--- src/rtl/serial_adder.sv ---
// Bit-serial N-bit adder: one full-adder cell processes the operands LSB-first,
// with a registered carry between bits and a start/busy/done handshake.

module fa (
    input  logic a,
    input  logic b,
    input  logic cin,
    output logic s,
    output logic cout
);
    assign s    = a ^ b ^ cin;
    assign cout = (a & b) | (cin & (a ^ b));
endmodule

module serial_adder #(
    parameter int N = 8
) (
    input  logic         clk,
    input  logic         rst,
    input  logic         start,
    input  logic [N-1:0] a,
    input  logic [N-1:0] b,
    input  logic         cin,
    output logic         busy,
    output logic         done,
    output logic [N-1:0] s,
    output logic         cout,
    output logic         ovf
);
    localparam int CW = $clog2(N);

    typedef enum logic [1:0] {
        ST_IDLE = 2'd0,
        ST_ADD  = 2'd1,
        ST_DONE = 2'd2
    } state_t;

    state_t         r_state;
    logic [N-1:0]   r_a_sr;
    logic [N-1:0]   r_b_sr;
    logic [N-1:0]   r_s_sr;
    logic           r_c;
    logic [CW-1:0]  r_cnt;
    logic           r_busy;
    logic           r_done;
    logic [N-1:0]   r_s;
    logic           r_cout;
    logic           r_ovf;

    logic           w_fa_s;
    logic           w_fa_cout;
    logic           w_last_bit;

    fa u_fa (
        .a    (r_a_sr[0]),
        .b    (r_b_sr[0]),
        .cin  (r_c),
        .s    (w_fa_s),
        .cout (w_fa_cout)
    );

    assign w_last_bit = (r_cnt == CW'(N - 1));

    // NOTE: all state uses non-blocking assignments so every register samples
    // pre-edge values; the carry-into-MSB (r_c) is read before it updates.
    always_ff @(posedge clk) begin
        if (rst) begin
            // NOTE: the shift registers are reset too, so a partial sum from an
            // aborted operation can never leak into a later result.
            r_state <= ST_IDLE;
            r_a_sr  <= '0;
            r_b_sr  <= '0;
            r_s_sr  <= '0;
            r_c     <= 1'b0;
            r_cnt   <= '0;
            r_busy  <= 1'b0;
            r_done  <= 1'b0;
            r_s     <= '0;
            r_cout  <= 1'b0;
            r_ovf   <= 1'b0;
        end else begin
            case (r_state)
                ST_IDLE: begin
                    if (start) begin
                        r_a_sr  <= a;
                        r_b_sr  <= b;
                        r_c     <= cin;
                        r_cnt   <= '0;
                        r_busy  <= 1'b1;
                        r_state <= ST_ADD;
                    end
                end
                ST_ADD: begin
                    r_a_sr <= {1'b0, r_a_sr[N-1:1]};
                    r_b_sr <= {1'b0, r_b_sr[N-1:1]};
                    r_s_sr <= {w_fa_s, r_s_sr[N-1:1]};
                    r_c    <= w_fa_cout;
                    r_cnt  <= r_cnt + CW'(1);
                    if (w_last_bit) begin
                        // r_c here is the carry into the MSB
                        r_s     <= {w_fa_s, r_s_sr[N-1:1]};
                        r_cout  <= w_fa_cout;
                        r_ovf   <= r_c ^ w_fa_cout;
                        r_busy  <= 1'b0;
                        r_done  <= 1'b1;
                        r_state <= ST_DONE;
                    end
                end
                ST_DONE: begin
                    r_done  <= 1'b0;
                    r_state <= ST_IDLE;
                end
                default: begin
                    r_busy  <= 1'b0;
                    r_done  <= 1'b0;
                    r_state <= ST_IDLE;
                end
            endcase
        end
    end

    assign busy = r_busy;
    assign done = r_done;
    assign s    = r_s;
    assign cout = r_cout;
    assign ovf  = r_ovf;

endmodule

--- config.mk ---
export PLATFORM = ihp-sg13g2
export DESIGN_NAME = serial_adder
export DESIGN_NICKNAME = d
export VERILOG_FILES = /design/src/rtl/serial_adder.sv
export SDC_FILE = /design/constraint.sdc
export NUM_CORES = 1
export LEC_CHECK = 0
export ABC_AREA = 1
export BUFFER_PORTS_ARGS = -buffer_cell sg13g2_buf_2
export CELL_PAD_IN_SITES_DETAIL_PLACEMENT = 0
export CELL_PAD_IN_SITES_GLOBAL_PLACEMENT = 2
export CORE_MARGIN = 18
export CORE_UTILIZATION = 33
export CTS_CLUSTER_DIAMETER = 40
export DETAILED_ROUTE_END_ITERATION = 16
export PLACE_DENSITY = 0.79
export SLEW_MARGIN = 10
export SYNTH_ARGS = -nofsm -noshare
export SYNTH_HDL_FRONTEND = slang
export SYNTH_SLANG_ARGS = --single-unit
--- constraint.sdc ---
create_clock -name clk -period 0.8 [get_ports clk]
set_input_delay 0.04 -clock clk [delete_from_list [all_inputs] [get_ports clk]]
set_output_delay 0.04 -clock clk [all_outputs]
set_load 0.01 [all_outputs]
--- ihp-sg13g2_excerpts/config.mk ---
# Excerpt of ihp-sg13g2/config.mk
# A value set with ?= is a default, which the design's own settings replace.
export DONT_USE_CELLS += \
sg13g2_lgcp_1 \
sg13g2_sighold \
sg13g2_slgcp_1 \
sg13g2_dfrbp_2
export IO_PLACER_V ?= Metal2
export IO_PLACER_H ?= Metal3
export CORE_MARGIN ?= 17.5
export PLACE_DENSITY ?= 0.65
export MIN_ROUTING_LAYER    ?= Metal2
export MAX_ROUTING_LAYER    ?= Metal5
--- ihp-sg13g2_excerpts/tech.lef ---
# Excerpt of ihp-sg13g2/lef/sg13g2_tech.lef
LAYER Metal1
  TYPE ROUTING ;
  DIRECTION HORIZONTAL ;
  PITCH 0.42 ;
  WIDTH 0.16 ;
END Metal1
LAYER Metal2
  TYPE ROUTING ;
  DIRECTION VERTICAL ;
  PITCH 0.48 ;
  WIDTH 0.20 ;
END Metal2
LAYER Metal3
  TYPE ROUTING ;
  DIRECTION HORIZONTAL ;
  PITCH 0.42 ;
  WIDTH 0.20 ;
END Metal3
LAYER Metal4
  TYPE ROUTING ;
  DIRECTION VERTICAL ;
  PITCH 0.48 ;
  WIDTH 0.20 ;
END Metal4
LAYER Metal5
  TYPE ROUTING ;
  DIRECTION HORIZONTAL ;
  PITCH 0.42 ;
  WIDTH 0.20 ;
END Metal5
# Excerpt of ihp-sg13g2/lef/sg13g2_stdcell.lef
SITE CoreSite
  CLASS CORE ;
  SIZE 0.48 BY 3.78 ;
END CoreSite
--- ihp-sg13g2_excerpts/setRC.tcl ---
# Excerpt of ihp-sg13g2/setRC.tcl
# kohm/um and pF/um, for estimates until the routed wires are extracted.
set_layer_rc -layer Metal2 -resistance 2.53519E-03 -capacitance 1.69121E-04
set_layer_rc -layer Metal3 -resistance 1.54329E-03 -capacitance 1.82832E-04
set_layer_rc -layer Metal4 -resistance 6.31424E-04 -capacitance 1.66454E-04
set_layer_rc -layer Metal5 -resistance 6.84051E-04 -capacitance 8.57431E-05
set_wire_rc -signal -resistance 2.07259E-03 -capacitance 1.73072E-04
set_wire_rc -clock -resistance 2.48603E-03 -capacitance 1.44812E-04
--- ihp-sg13g2_excerpts/cells.lib ---
/* An excerpt, not the whole library; the values are those that the flow read. It holds, for a
   selection of cell families, the type with the most instances after synthesis (run 1). Some cells
   of the worst setup path after layout (run 1) are included. Some of that path's arcs have their
   delay table, in full. Of an arc's conditions, only those that set its delay on the path are kept.
   The other tables are samples, cut to their first index points. Everything else is left out. */
/* ihp-sg13g2/lib/sg13g2_stdcell_typ_1p20V_25C.lib */
library (sg13g2_stdcell_typ_1p20V_25C) {
  delay_model : table_lookup;
  capacitive_load_unit (1,pf);
  leakage_power_unit : "1pW";
  time_unit : "1ns";
  voltage_unit : "1V";
  nom_temperature : 25;
  nom_voltage : 1.2;
  operating_conditions (sg13g2_stdcell_typ_1p20V_25C) {
    process : 1;
    temperature : 25;
    voltage : 1.2;
  }
  power_lut_template (POWER_7x7ds1) {
    variable_1 : input_transition_time;
    variable_2 : total_output_net_capacitance;
  }
  lu_table_template (TIMING_DELAY_7x7ds1) {
    variable_1 : input_net_transition;
    variable_2 : total_output_net_capacitance;
  }
  power_lut_template (passive_POWER_7x1ds1) {
    variable_1 : input_transition_time;
  }
  cell (sg13g2_a21oi_1) {
    area : 9.072;
    cell_leakage_power : 114.477;
    pin (Y) {
      direction : "output";
      function : "!((A1*A2)+B1)";
      timing () {
        related_pin : "B1";
        timing_sense : negative_unate;
        timing_type : combinational;
        when : "(A1 * !A2)";
        cell_fall (TIMING_DELAY_7x7ds1) {
          index_1 ("0.0186, 0.0966, 0.174, 0.3294, 0.6408, 1.263, 2.5074");
          index_2 ("0.001, 0.0234, 0.039, 0.0648, 0.108, 0.18, 0.3");
          values ( \
            "0.0222611, 0.0743531, 0.10908, 0.166455, 0.262454, 0.422416, 0.68893", \
            "0.0440485, 0.120523, 0.158282, 0.216673, 0.31273, 0.47274, 0.739557", \
            "0.0556424, 0.155019, 0.199287, 0.263072, 0.361697, 0.521813, 0.78804", \
            "0.0705636, 0.206756, 0.263456, 0.340963, 0.451861, 0.618426, 0.885465", \
            "0.0902977, 0.282609, 0.35997, 0.462048, 0.600134, 0.793414, 1.07854", \
            "0.11463, 0.387467, 0.498386, 0.638619, 0.826027, 1.07259, 1.41312", \
            "0.142128, 0.521548, 0.682962, 0.887897, 1.14802, 1.48885, 1.93339" \
          );
        }
      }
      internal_power () {
        related_pin : "B1";
        rise_power (POWER_7x7ds1) {
          index_1 ("0.0186, 0.0966, 0.174");
          index_2 ("0.001, 0.0234, 0.039");
          values ( \
            "0.00220478, 0.00264468, 0.0026041", \
            "0.00214634, 0.00240001, 0.00244723", \
            "0.00229774, 0.00232475, 0.00238325" \
          );
        }
      }
    }
    pin (A1) {
      direction : "input";
      capacitance : 0.00301392;
    }
    pin (A2) {
      direction : "input";
      capacitance : 0.00304949;
    }
    pin (B1) {
      direction : "input";
      capacitance : 0.00287829;
    }
  }
  cell (sg13g2_buf_4) {
    area : 14.5152;
    pin (X) {
      direction : "output";
      function : "A";
      timing () {
        related_pin : "A";
        timing_sense : positive_unate;
        timing_type : combinational;
        cell_fall (TIMING_DELAY_7x7ds1) {
          index_1 ("0.0186, 0.0966, 0.174, 0.3294, 0.6408, 1.263, 2.5074");
          index_2 ("0.001, 0.0936, 0.156, 0.2592, 0.432, 0.72, 1.2");
          values ( \
            "0.0624446, 0.126646, 0.162059, 0.219971, 0.3164, 0.47678, 0.744084", \
            "0.0998451, 0.165055, 0.200625, 0.258456, 0.354944, 0.515315, 0.782426", \
            "0.124525, 0.191821, 0.227359, 0.285247, 0.381483, 0.541902, 0.809068", \
            "0.159644, 0.231784, 0.267445, 0.325087, 0.421314, 0.581694, 0.848629", \
            "0.206049, 0.287523, 0.324136, 0.381138, 0.476863, 0.636349, 0.903047", \
            "0.260422, 0.356317, 0.393672, 0.451581, 0.546171, 0.704788, 0.970741", \
            "0.316414, 0.433542, 0.476436, 0.536923, 0.632485, 0.792146, 1.05667" \
          );
        }
      }
    }
    pin (A) {
      direction : "input";
      capacitance : 0.00370215;
    }
  }
  cell (sg13g2_dfrbpq_1) {
    area : 48.9888;
    cell_leakage_power : 510.516;
    pin (Q) {
      direction : "output";
      function : "IQ";
    }
    pin (CLK) {
      direction : "input";
      capacitance : 0.00276968;
      internal_power () {
        rise_power (passive_POWER_7x1ds1) {
          index_1 ("0.0186, 0.0966, 0.174");
          values ( \
            "0.0110468, 0.0106605, 0.0106869" \
          );
        }
      }
    }
    pin (D) {
      direction : "input";
      capacitance : 0.00141962;
    }
    pin (RESET_B) {
      direction : "input";
      capacitance : 0.00508666;
    }
    ff (IQ,IQN) {
      clear : "RESET_B'";
      clocked_on : "CLK";
      next_state : "D";
    }
  }
  cell (sg13g2_nand2_1) {
    area : 7.2576;
    cell_leakage_power : 81.2456;
    pin (Y) {
      direction : "output";
      function : "!(A*B)";
    }
    pin (A) {
      direction : "input";
      capacitance : 0.00288593;
    }
    pin (B) {
      direction : "input";
      capacitance : 0.00297812;
    }
  }
  cell (sg13g2_o21ai_1) {
    area : 9.072;
    cell_leakage_power : 126.64;
    pin (Y) {
      direction : "output";
      function : "!((A1+A2)*B1)";
    }
    pin (A1) {
      direction : "input";
      capacitance : 0.00337155;
    }
    pin (A2) {
      direction : "input";
      capacitance : 0.0033406;
    }
    pin (B1) {
      direction : "input";
      capacitance : 0.00320963;
    }
  }
}
# Use of the excerpt's cells after synthesis (run 1)
# synth_cell_usage
lib_cell,count,total_area_um2
a21oi_1,43,390.1
dfrbpq_1,41,2008.5
o21ai_1,29,263.1
nand2_1,23,166.9
buf_4,1,14.5
other types (14),78,645.9
total,215,3489.1

# Worst setup path after layout (run 1), arc by arc
# With extracted wires. A load is pins plus wire; the timer also models wire resistance, so a delay can differ from the table's value at that load.
# layout_path_start
path_type,register to register
launch_clk_at_ns,0.2308
# layout_path_arcs
lib_cell,arc,edge_in_out,input_wire_delay_ns,input_slew_ns,load_cap_pF,cell_delay_ns,t_out_ns
dfrbpq_2,CLK -> Q,rise -> fall,0.0000,0.0428,0.0143,0.1965,0.4273
inv_4,A -> Y,fall -> rise,0.0001,0.0350,0.0131,0.0293,0.4568
nand2_2,A -> Y,rise -> fall,0.0000,0.0232,0.0448,0.1259,0.5828
buf_8,A -> X,fall -> fall,0.0009,0.1408,0.0387,0.1279,0.7116
buf_4,A -> X,fall -> fall,0.0008,0.0334,0.0358,0.0934,0.8058
nor2b_1,A -> Y,fall -> rise,0.0002,0.0410,0.0045,0.0629,0.8689
a21oi_1,B1 -> Y,rise -> fall,0.0000,0.0576,0.0035,0.0402,0.9092
a21oi_1,A1 -> Y,fall -> rise,0.0000,0.0433,0.0035,0.0703,0.9794
# layout_capture
arrival_time_ns,0.9795
t_required_ns,0.9105
setup_slack_ns,-0.0690

==> results.ini, run 1 <==
[layout]
layoutNonFillerInstCount = 349
drive_gt1_frac = 0.2751
num_antenna_cells = 0
final_area_sq_um = 5000
seqCellArea_sq_um = 2012
final_util = 0.4977
final_cell_mix = 41 x tiehi, 40 x buf_2, 39 x dfrbpq_1
fin_nets = 364
final_common_cell = tiehi
area_growth_pct = 43.32
multi_input_area_sq_um = 1357
fillers = 626

[pwr]
p_per_area_nw_per_um2 = 880.0
ir_drop_mv = 5.230
p_int_mw = 3.624
power_leakage_nw = 338.0
power_mw = 4.400
swShare = 0.1763
p_sw_uw = 775.5
power_frac_seq = 0.669
combinationalPowerShare = 0.118
p_clk_frac = 0.213

[worst_hold_path]
holdCritPathClass = primary input to flip-flop

[floorplan]
num_tap_cells = 0
rows = 26
num_io_pins = 32
dieArea_sq_um = 19270
die_h_um = 138.8
core_region_area_sq_um = 10050
initial_core_util = 0.3472
die_x_um = 138.8

[sta]
rsz0062_at_grt = true
setup-tns-final_ns = -1.401
maxSlewHeadroom = 0.9191
worst_pin_slew_ns = 0.2027
fin_crit_sh = 1.086
drv_slew = 0
finClkSkew_ns = 0.003688
setup_viol = 36
hold_viol_final = 0
setup_ws_ns = -0.06901
fmax_ghz = 1.151
fin_crit_ns = 0.8690
hold_ws_ns = 0.007797
drv_fanout = 0

[place]
port_buffers = 31
place_ws_ns = -0.07725
dp.cells = 313
place_congestion = 0.4667
hpwl_um = 4792
placed_cell_area_sq_um = 4358

[critical_path]
cp-end-kind = flip-flop
cp_max_fo = 8
slowest_stage = dfrbpq_2
cp.arrival_ns = 0.98
crit_top_cell = a21oi_1
critical-path-top-delay-family = buffers and inverters
crit_required_ns = 0.91
path_cells = inv_4 -> nand2_2 -> buf_8 -> buf_4 -> nor2b_1 -> a21oi_1 -> a21oi_1
crit_path_max_incr_delay_ns = 0.20
cp-start-kind = flip-flop
critPathBufInv = 3
crit_type = flip-flop to flip-flop

[drt]
via_per_inst = 4.845
routed_wl_um = 6536
wl_metal3_um = 2816
drt_iter0_markers = 72
metal2_length_um = 3711
num_vias = 1691
drc = 0
wl_per_cell_um = 18.73
dr_wl_metal4_um = 7
first_pass_iters = 4
antenna_left = 0

[clock_network]
htreeDepth = 3
cts_tree = built
cts-root-buf = buf_4
clk_path_buf_depth = 2
clock_sinks = 41
numCtsBuffers = 9
clk-insertion-delay-late_ns = 0.23
clk_pin_slew_ns = 0.05

[synth]
synth_top_area_share = 0.5757
synth_cell_type_count = 19
netlist_instances = 215
netlist_area_sq_um = 3489
synth_seq_area_share = 0.5757
syn-mean-instance-area_sq_um = 16.23
yosysWarnings = 1
synth_area_leaders = dfrbpq_1 58%, a21oi_1 11%, o21ai_1 7.5%
synth_flop_cell = dfrbpq_1
synth-seq-cells = 41
yosysTopAreaCell = dfrbpq_1

[status]
violations = negative setup slack
outcome = finished, violations left

[global_routing]
grtUsageTotal = 0.04988
grt_pass1_wl_um = 10630
grt_pass1_vias = 1865
grt_overflow = 0
grt_max_degree = 9
antenna_found_initial = 0

[flow_run]
cap_viol_max_count = 0

worst paths after layout:
path | to | from | cells past startpoint | slack [ns]
min | r_a_sr[3]$_SDFFE_PP0P_ | a[3] | 3 | 0.008
max | r_b_sr[4]$_SDFFE_PP0P_ | r_state[1]$_SDFFE_PP0P_ | 7 | -0.07
min reg2reg | busy$_SDFFE_PP0P_ | busy$_SDFFE_PP0P_ | 2 | 0.29
max reg2reg | r_b_sr[4]$_SDFFE_PP0P_ | r_state[1]$_SDFFE_PP0P_ | 7 | -0.07
timing repair:
action	4_1_cts	5_1_grt
setup buffers	9	3
endpoints found under the setup margin	34	41
gates resized for setup	25	23
hold buffers	6	3
hold endpoints to repair	6	3
pin swaps	12	10
cell type report:
| class | instances | area share |
|---|---|---|
| clock buffer | 9 | 0.02612 |
| multi-input combinational | 144 | 0.2714 |
| timing repair buffer | 90 | 0.2126 |
| clock inverter | 7 | 0.007620 |
| inverter | 17 | 0.02032 |
| tie | 41 | 0.05951 |
| sequential | 41 | 0.4024 |
registers in the layout (all words and copies together) (netlist names), 2 cells and up:
register / flops
r_a_sr: 8
r_b_sr: 8
s: 8
r_s_sr: 7
r_cnt: 3
r_state: 2
cells in the mapped netlist (3+ instances only):
master    instances
a21oi_1          43
dfrbpq_1         41
o21ai_1          29
nand2_1          23
nor2b_1          17
inv_1            16
nand3_1          16
buf_2            10
nor2_1            8
nand2_2           3
worst register-to-register path, stage delays in order, from the launching register on:
cell and delay, ns:
dfrbpq_2 0.20, inv_4 0.03, nand2_2 0.13, buf_8 0.13, buf_4 0.09, nor2b_1 0.06, a21oi_1 0.04, a21oi_1 0.07
cells by family (layout without fill, tap and decap cells):
family | count (synthesis) | count (layout) | share of synthesized area
and+or+nand+nor | 71 | 71 | 0.1706
other | 1 | 41 | 0.002080
DFF | 41 | 41 | 0.5757
buffers and inverters | 29 | 123 | 0.06032
xor gates and xnor gates | 1 | 1 | 0.004160
AOI/OAI and AO/OA | 72 | 72 | 0.1872
power by group through the flow:
| stage | Sequential, mW | Combinational, mW | Clock, mW |
|---|---|---|---|
| after floorplan | 2.97 | 0.235 | 0 |
| final | 2.94 | 0.518 | 0.938 |
| after detailed placement | 2.98 | 0.384 | 0 |
| after global routing | 2.95 | 0.574 | 1.08 |
| after global placement | 2.98 | 0.381 | 0 |
| after CTS | 2.94 | 0.458 | 0.982 |
per-layer routing:
layer,vias to the layer above,track usage,share of wire
Metal1,972,-,-
Metal2,715,0.1269,0.57
Metal3,4,0.07857,0.43
Metal4,0,0,0.0011
Metal5,-,0,0
No activity file was read; power rests on OpenSTA's default activity.
==> run 2, diff against run 1 <==
--- a/config.mk
+++ b/config.mk
@@ -5,15 +5,14 @@
 export SDC_FILE = /design/constraint.sdc
 export NUM_CORES = 1
 export LEC_CHECK = 0
-export ABC_AREA = 1
 export BUFFER_PORTS_ARGS = -buffer_cell sg13g2_buf_2
 export CELL_PAD_IN_SITES_DETAIL_PLACEMENT = 0
 export CELL_PAD_IN_SITES_GLOBAL_PLACEMENT = 2
 export CORE_MARGIN = 18
-export CORE_UTILIZATION = 33
+export CORE_UTILIZATION = 34
 export CTS_CLUSTER_DIAMETER = 40
 export DETAILED_ROUTE_END_ITERATION = 16
-export PLACE_DENSITY = 0.79
+export PLACE_DENSITY = 0.8
 export SLEW_MARGIN = 10
 export SYNTH_ARGS = -nofsm -noshare
 export SYNTH_HDL_FRONTEND = slang
==> run 2 against run 1 <==
The run still ends with negative setup slack unresolved. Combinational power shrank 16%. Flip-flop and latch count is the same. Non-clock buffer count shrank 11. Sequential power shrank 1%. Fmax shrank 7.5%. Critical endpoint is now r_a_sr[1]$_SDFFE_PP0P_.
==> results.ini, run 2 <==
[drt]
dr_wl_metal4_um = 37  ; was 7 um
antenna_left = 0  ; unchanged
drc = 0  ; unchanged
drt_iter0_markers = 58  ; was 72
metal2_length_um = 3964  ; was 3711 um
first_pass_iters = 4  ; unchanged
routed.top_layer = Metal4  ; unchanged
num_vias = 1655  ; was 1691
wl_per_cell_um = 20.93  ; was 18.73 um
via_per_inst = 4.985  ; was 4.845
routed_wl_um = 6948  ; was 6536 um
wl_metal3_um = 2945  ; was 2816 um

[critical_path]
cp-start-kind = flip-flop  ; unchanged
cp.arrival_ns = 1.05  ; was 0.98 ns
r2r_cells = 6  ; was 7
ff2ff_setup_slack_ns = -0.14  ; was -0.07 ns
crit_path_max_incr_delay_ns = 0.21  ; was 0.20 ns
crit_top_cell = buf_1  ; was a21oi_1
rr_startpoint = r_state[0]$_SDFFE_PP0P_  ; was r_state[1]$_SDFFE_PP0P_
crit_type = flip-flop to flip-flop  ; unchanged
cp_max_fo = 8  ; unchanged
r2r_end = r_a_sr[1]$_SDFFE_PP0P_  ; was r_b_sr[4]$_SDFFE_PP0P_
path_cells = buf_1 -> o21ai_1 -> buf_8 -> buf_1 -> nor2_2 -> nor3_2  ; was inv_4 -> nand2_2 -> buf_8 -> buf_4 -> nor2b_1 -> a21oi_1 -> a21oi_1
crit_required_ns = 0.91  ; about the same
slowest_stage = dfrbpq_2  ; unchanged
cp-end-kind = flip-flop  ; unchanged

[floorplan]
die_h_um = 138.4  ; was 138.8 um
num_io_pins = 32  ; unchanged
rows = 26  ; unchanged
dieArea_sq_um = 19140  ; was 19270 sq um
num_tap_cells = 0  ; unchanged
die_x_um = 138.4  ; was 138.8 um
core_region_area_sq_um = 10000  ; was 10050 sq um
initial_core_util = 0.3561  ; was 0.3472

[pwr]
power_leakage_nw = 333.7  ; was 338.0 nW
p_clk_frac = 0.220  ; was 0.213
p_int_mw = 3.534  ; was 3.624 mW
swShare = 0.1734  ; was 0.1763
p_sw_uw = 741.4  ; was 775.5 uW
combinationalPowerShare = 0.102  ; was 0.118
p_per_area_nw_per_um2 = 846.7  ; was 880.0 nW/um^2
power_frac_seq = 0.679  ; was 0.669
ir_drop_mv = 9.189  ; was 5.230 mV

[layout]
layoutNonFillerInstCount = 332  ; was 349
final_util = 0.5049  ; was 0.4977
drive_gt1_frac = 0.3373  ; was 0.2751
area_growth_pct = 41.77  ; was 43.32%
final_area_sq_um = 5049  ; was 5000 sq um
final_common_cell = tiehi  ; unchanged
final_cell_mix = 41 x tiehi, 39 x buf_2, 37 x dfrbpq_1  ; was 41 x tiehi, 40 x buf_2, 39 x dfrbpq_1
fin_nets = 347  ; was 364
num_antenna_cells = 0  ; unchanged

[synth]
netlist_area_sq_um = 3562  ; was 3489 sq um
yosysTopAreaCell = dfrbpq_1  ; unchanged
netlist_instances = 210  ; was 215
synth_seq_area_share = 0.5640  ; was 0.5757
synth_flop_cell = dfrbpq_1  ; unchanged
synth_area_leaders = dfrbpq_1 56%, nor2_1 8.4%, mux2_1 7.6%  ; was dfrbpq_1 58%, a21oi_1 11%, o21ai_1 7.5%
synth-seq-cells = 41  ; unchanged
syn-mean-instance-area_sq_um = 16.96  ; was 16.23 sq um
synth_cell_type_count = 21  ; was 19
yosysWarnings = 1  ; unchanged
synth_top_area_share = 0.5640  ; was 0.5757
ys_top_cells_by_count = 41 x dfrbpq_1, 41 x nor2_1, 35 x nand2_1  ; was 43 x a21oi_1, 41 x dfrbpq_1, 29 x o21ai_1

[sta]
setup_viol = 34  ; was 36
setup-tns-final_ns = -2.730  ; was -1.401 ns
finClkSkew_ns = 0.003538  ; was 0.003688 ns
worst_pin_slew_ns = 0.2170  ; was 0.2027 ns
setup_ws_ns = -0.1393  ; was -0.06901 ns
maxSlewHeadroom = 0.9135  ; was 0.9191
fin_crit_ns = 0.9393  ; was 0.8690 ns
fin_crit_sh = 1.174  ; was 1.086
drv_slew = 0  ; unchanged
hold_ws_ns = 0.09207  ; was 0.007797 ns
hold_viol_final = 0  ; unchanged
fmax_ghz = 1.065  ; was 1.151 GHz
rsz0062_at_grt = true  ; unchanged
drv_fanout = 0  ; unchanged

[status]
outcome = finished, violations left  ; unchanged
violations = negative setup slack  ; unchanged

[worst_hold_path]
holdCritPathClass = primary input to flip-flop  ; unchanged
min_from = a[5]  ; was a[3]
whs_endpoint = r_a_sr[5]$_SDFFE_PP0P_  ; was r_a_sr[3]$_SDFFE_PP0P_
hold-path-cell-count = 4  ; was 3

[place]
port_buffers = 31  ; unchanged
place_congestion = 0.4643  ; was 0.4667
placed_cell_area_sq_um = 4442  ; was 4358 sq um
dp.cells = 308  ; was 313
hpwl_um = 4928  ; was 4792 um

[global_routing]
grt_pass1_wl_um = 10940  ; was 10630 um
antenna_found_initial = 0  ; unchanged
grt_overflow = 0  ; unchanged
grtUsageTotal = 0.05214  ; was 0.04988
grt_pass1_vias = 1783  ; was 1865
grt_max_degree = 9  ; unchanged

[flow_run]
cap_viol_max_count = 0  ; unchanged

[clock_network]
numCtsBuffers = 9  ; unchanged
clock_sinks = 41  ; unchanged
cts-root-buf = buf_4  ; unchanged
clk_pin_slew_ns = 0.05  ; about the same
cts_tree = built  ; unchanged
clk_path_buf_depth = 2  ; unchanged
clk-insertion-delay-late_ns = 0.23  ; about the same
htreeDepth = 3  ; unchanged

## run 2: cell types whose count changed after synthesis, moves of 16 or more
cell and delta:
nor2b_1 -17, nand3_1 -16, a21oi_1 -23, o21ai_1 -25, nor2_1 +33, nor3_1 +19
## run 2: timing repair
action	CTS	global route
setup endpoints to repair	41	41
hold buffers	2	1
hold endpoints to repair	2	1
cloned	0	0
gates resized for setup	26	34
setup buffers	6	3
pin swaps	12	21
## run 2: cell type report
| type | instances | area, sq um |
|---|---|---|
| Fill cell | 611 | 4952 |
| Sequential cell | 41 | 2016 |
| Multi-Input combinational cell | 150 | 1617 |
| Timing Repair Buffer | 79 | 921.7 |
| Tie cell | 41 | 297.6 |
| Clock buffer | 9 | 130.6 |
| Clock inverter | 7 | 38.10 |
| Inverter | 5 | 29.03 |
## run 2: worst max-delay path by stage
stage / startpoint / to / slack, ns / depth (start not counted)
4_1_cts: r_state[0]$_SDFFE_PP0P_ / r_a_sr[4]$_SDFFE_PP0P_ / -0.12 / 6
6_report: r_state[0]$_SDFFE_PP0P_ / r_a_sr[1]$_SDFFE_PP0P_ / -0.14 / 6
3_3_place_gp: r_state[0]$_SDFFE_PP0P_ / s[7]$_SDFFE_PP0P_ / -0.13 / 5
3_5_place_dp: r_state[0]$_SDFFE_PP0P_ / s[4]$_SDFFE_PP0P_ / -0.17 / 5
5_1_grt: r_state[0]$_SDFFE_PP0P_ / r_a_sr[1]$_SDFFE_PP0P_ / -0.22 / 6
2_1_floorplan: r_state[0]$_SDFFE_PP0P_ / cout$_SDFFE_PP0P_ / -0.13 / 6
## run 2: stage by stage
| stage | worst slack [ns] | total power, mW |
|---|---|---|
| after floorplan | -0.1315 | 3.159 |
| after global placement | -0.1287 | 3.275 |
| after detailed placement | -0.1654 | 3.276 |
| after CTS | -0.1222 | 4.270 |
| after global routing | -0.2156 | 4.479 |
| final | -0.1393 | 4.275 |
## run 2: kinds of logic after synthesis
| logic type | count (synthesis) | share of synthesized area |
|---|---|---|
| simple gates | 104 | 0.2308 |
| xor+xnor | 2 | 0.008151 |
| flops | 41 | 0.5640 |
| buf+inv | 18 | 0.04228 |
| compound gates | 29 | 0.07636 |
| mux | 15 | 0.07642 |
| other cells | 1 | 0.002038 |
## run 2: per-layer routing
metal / vias up / global-route usage
Metal1: 929 / -
Metal2: 718 / 0.1346
Metal3: 8 / 0.08066
Metal4: 0 / 0
Metal5: - / 0
## run 2: worst max-delay path, delay by kind of cell, from the launching register on
kind / cells / cell delay [ns]
buffers and inverters: 3 / 0.30
DFF: 1 / 0.21
AOI/OAI and AO/OA: 1 / 0.18
and+or+nand+nor: 2 / 0.12
## run 2: power by group through the flow
stage          registers, mW  clock network, mW  logic [mW]
2_1_floorplan           2.93                  0       0.232
3_3_place_gp            2.93                  0       0.344
3_5_place_dp            2.93                  0       0.344
4_1_cts                 2.90              0.989       0.384
5_1_grt                 2.90               1.09       0.484
6_report                2.90              0.940       0.434
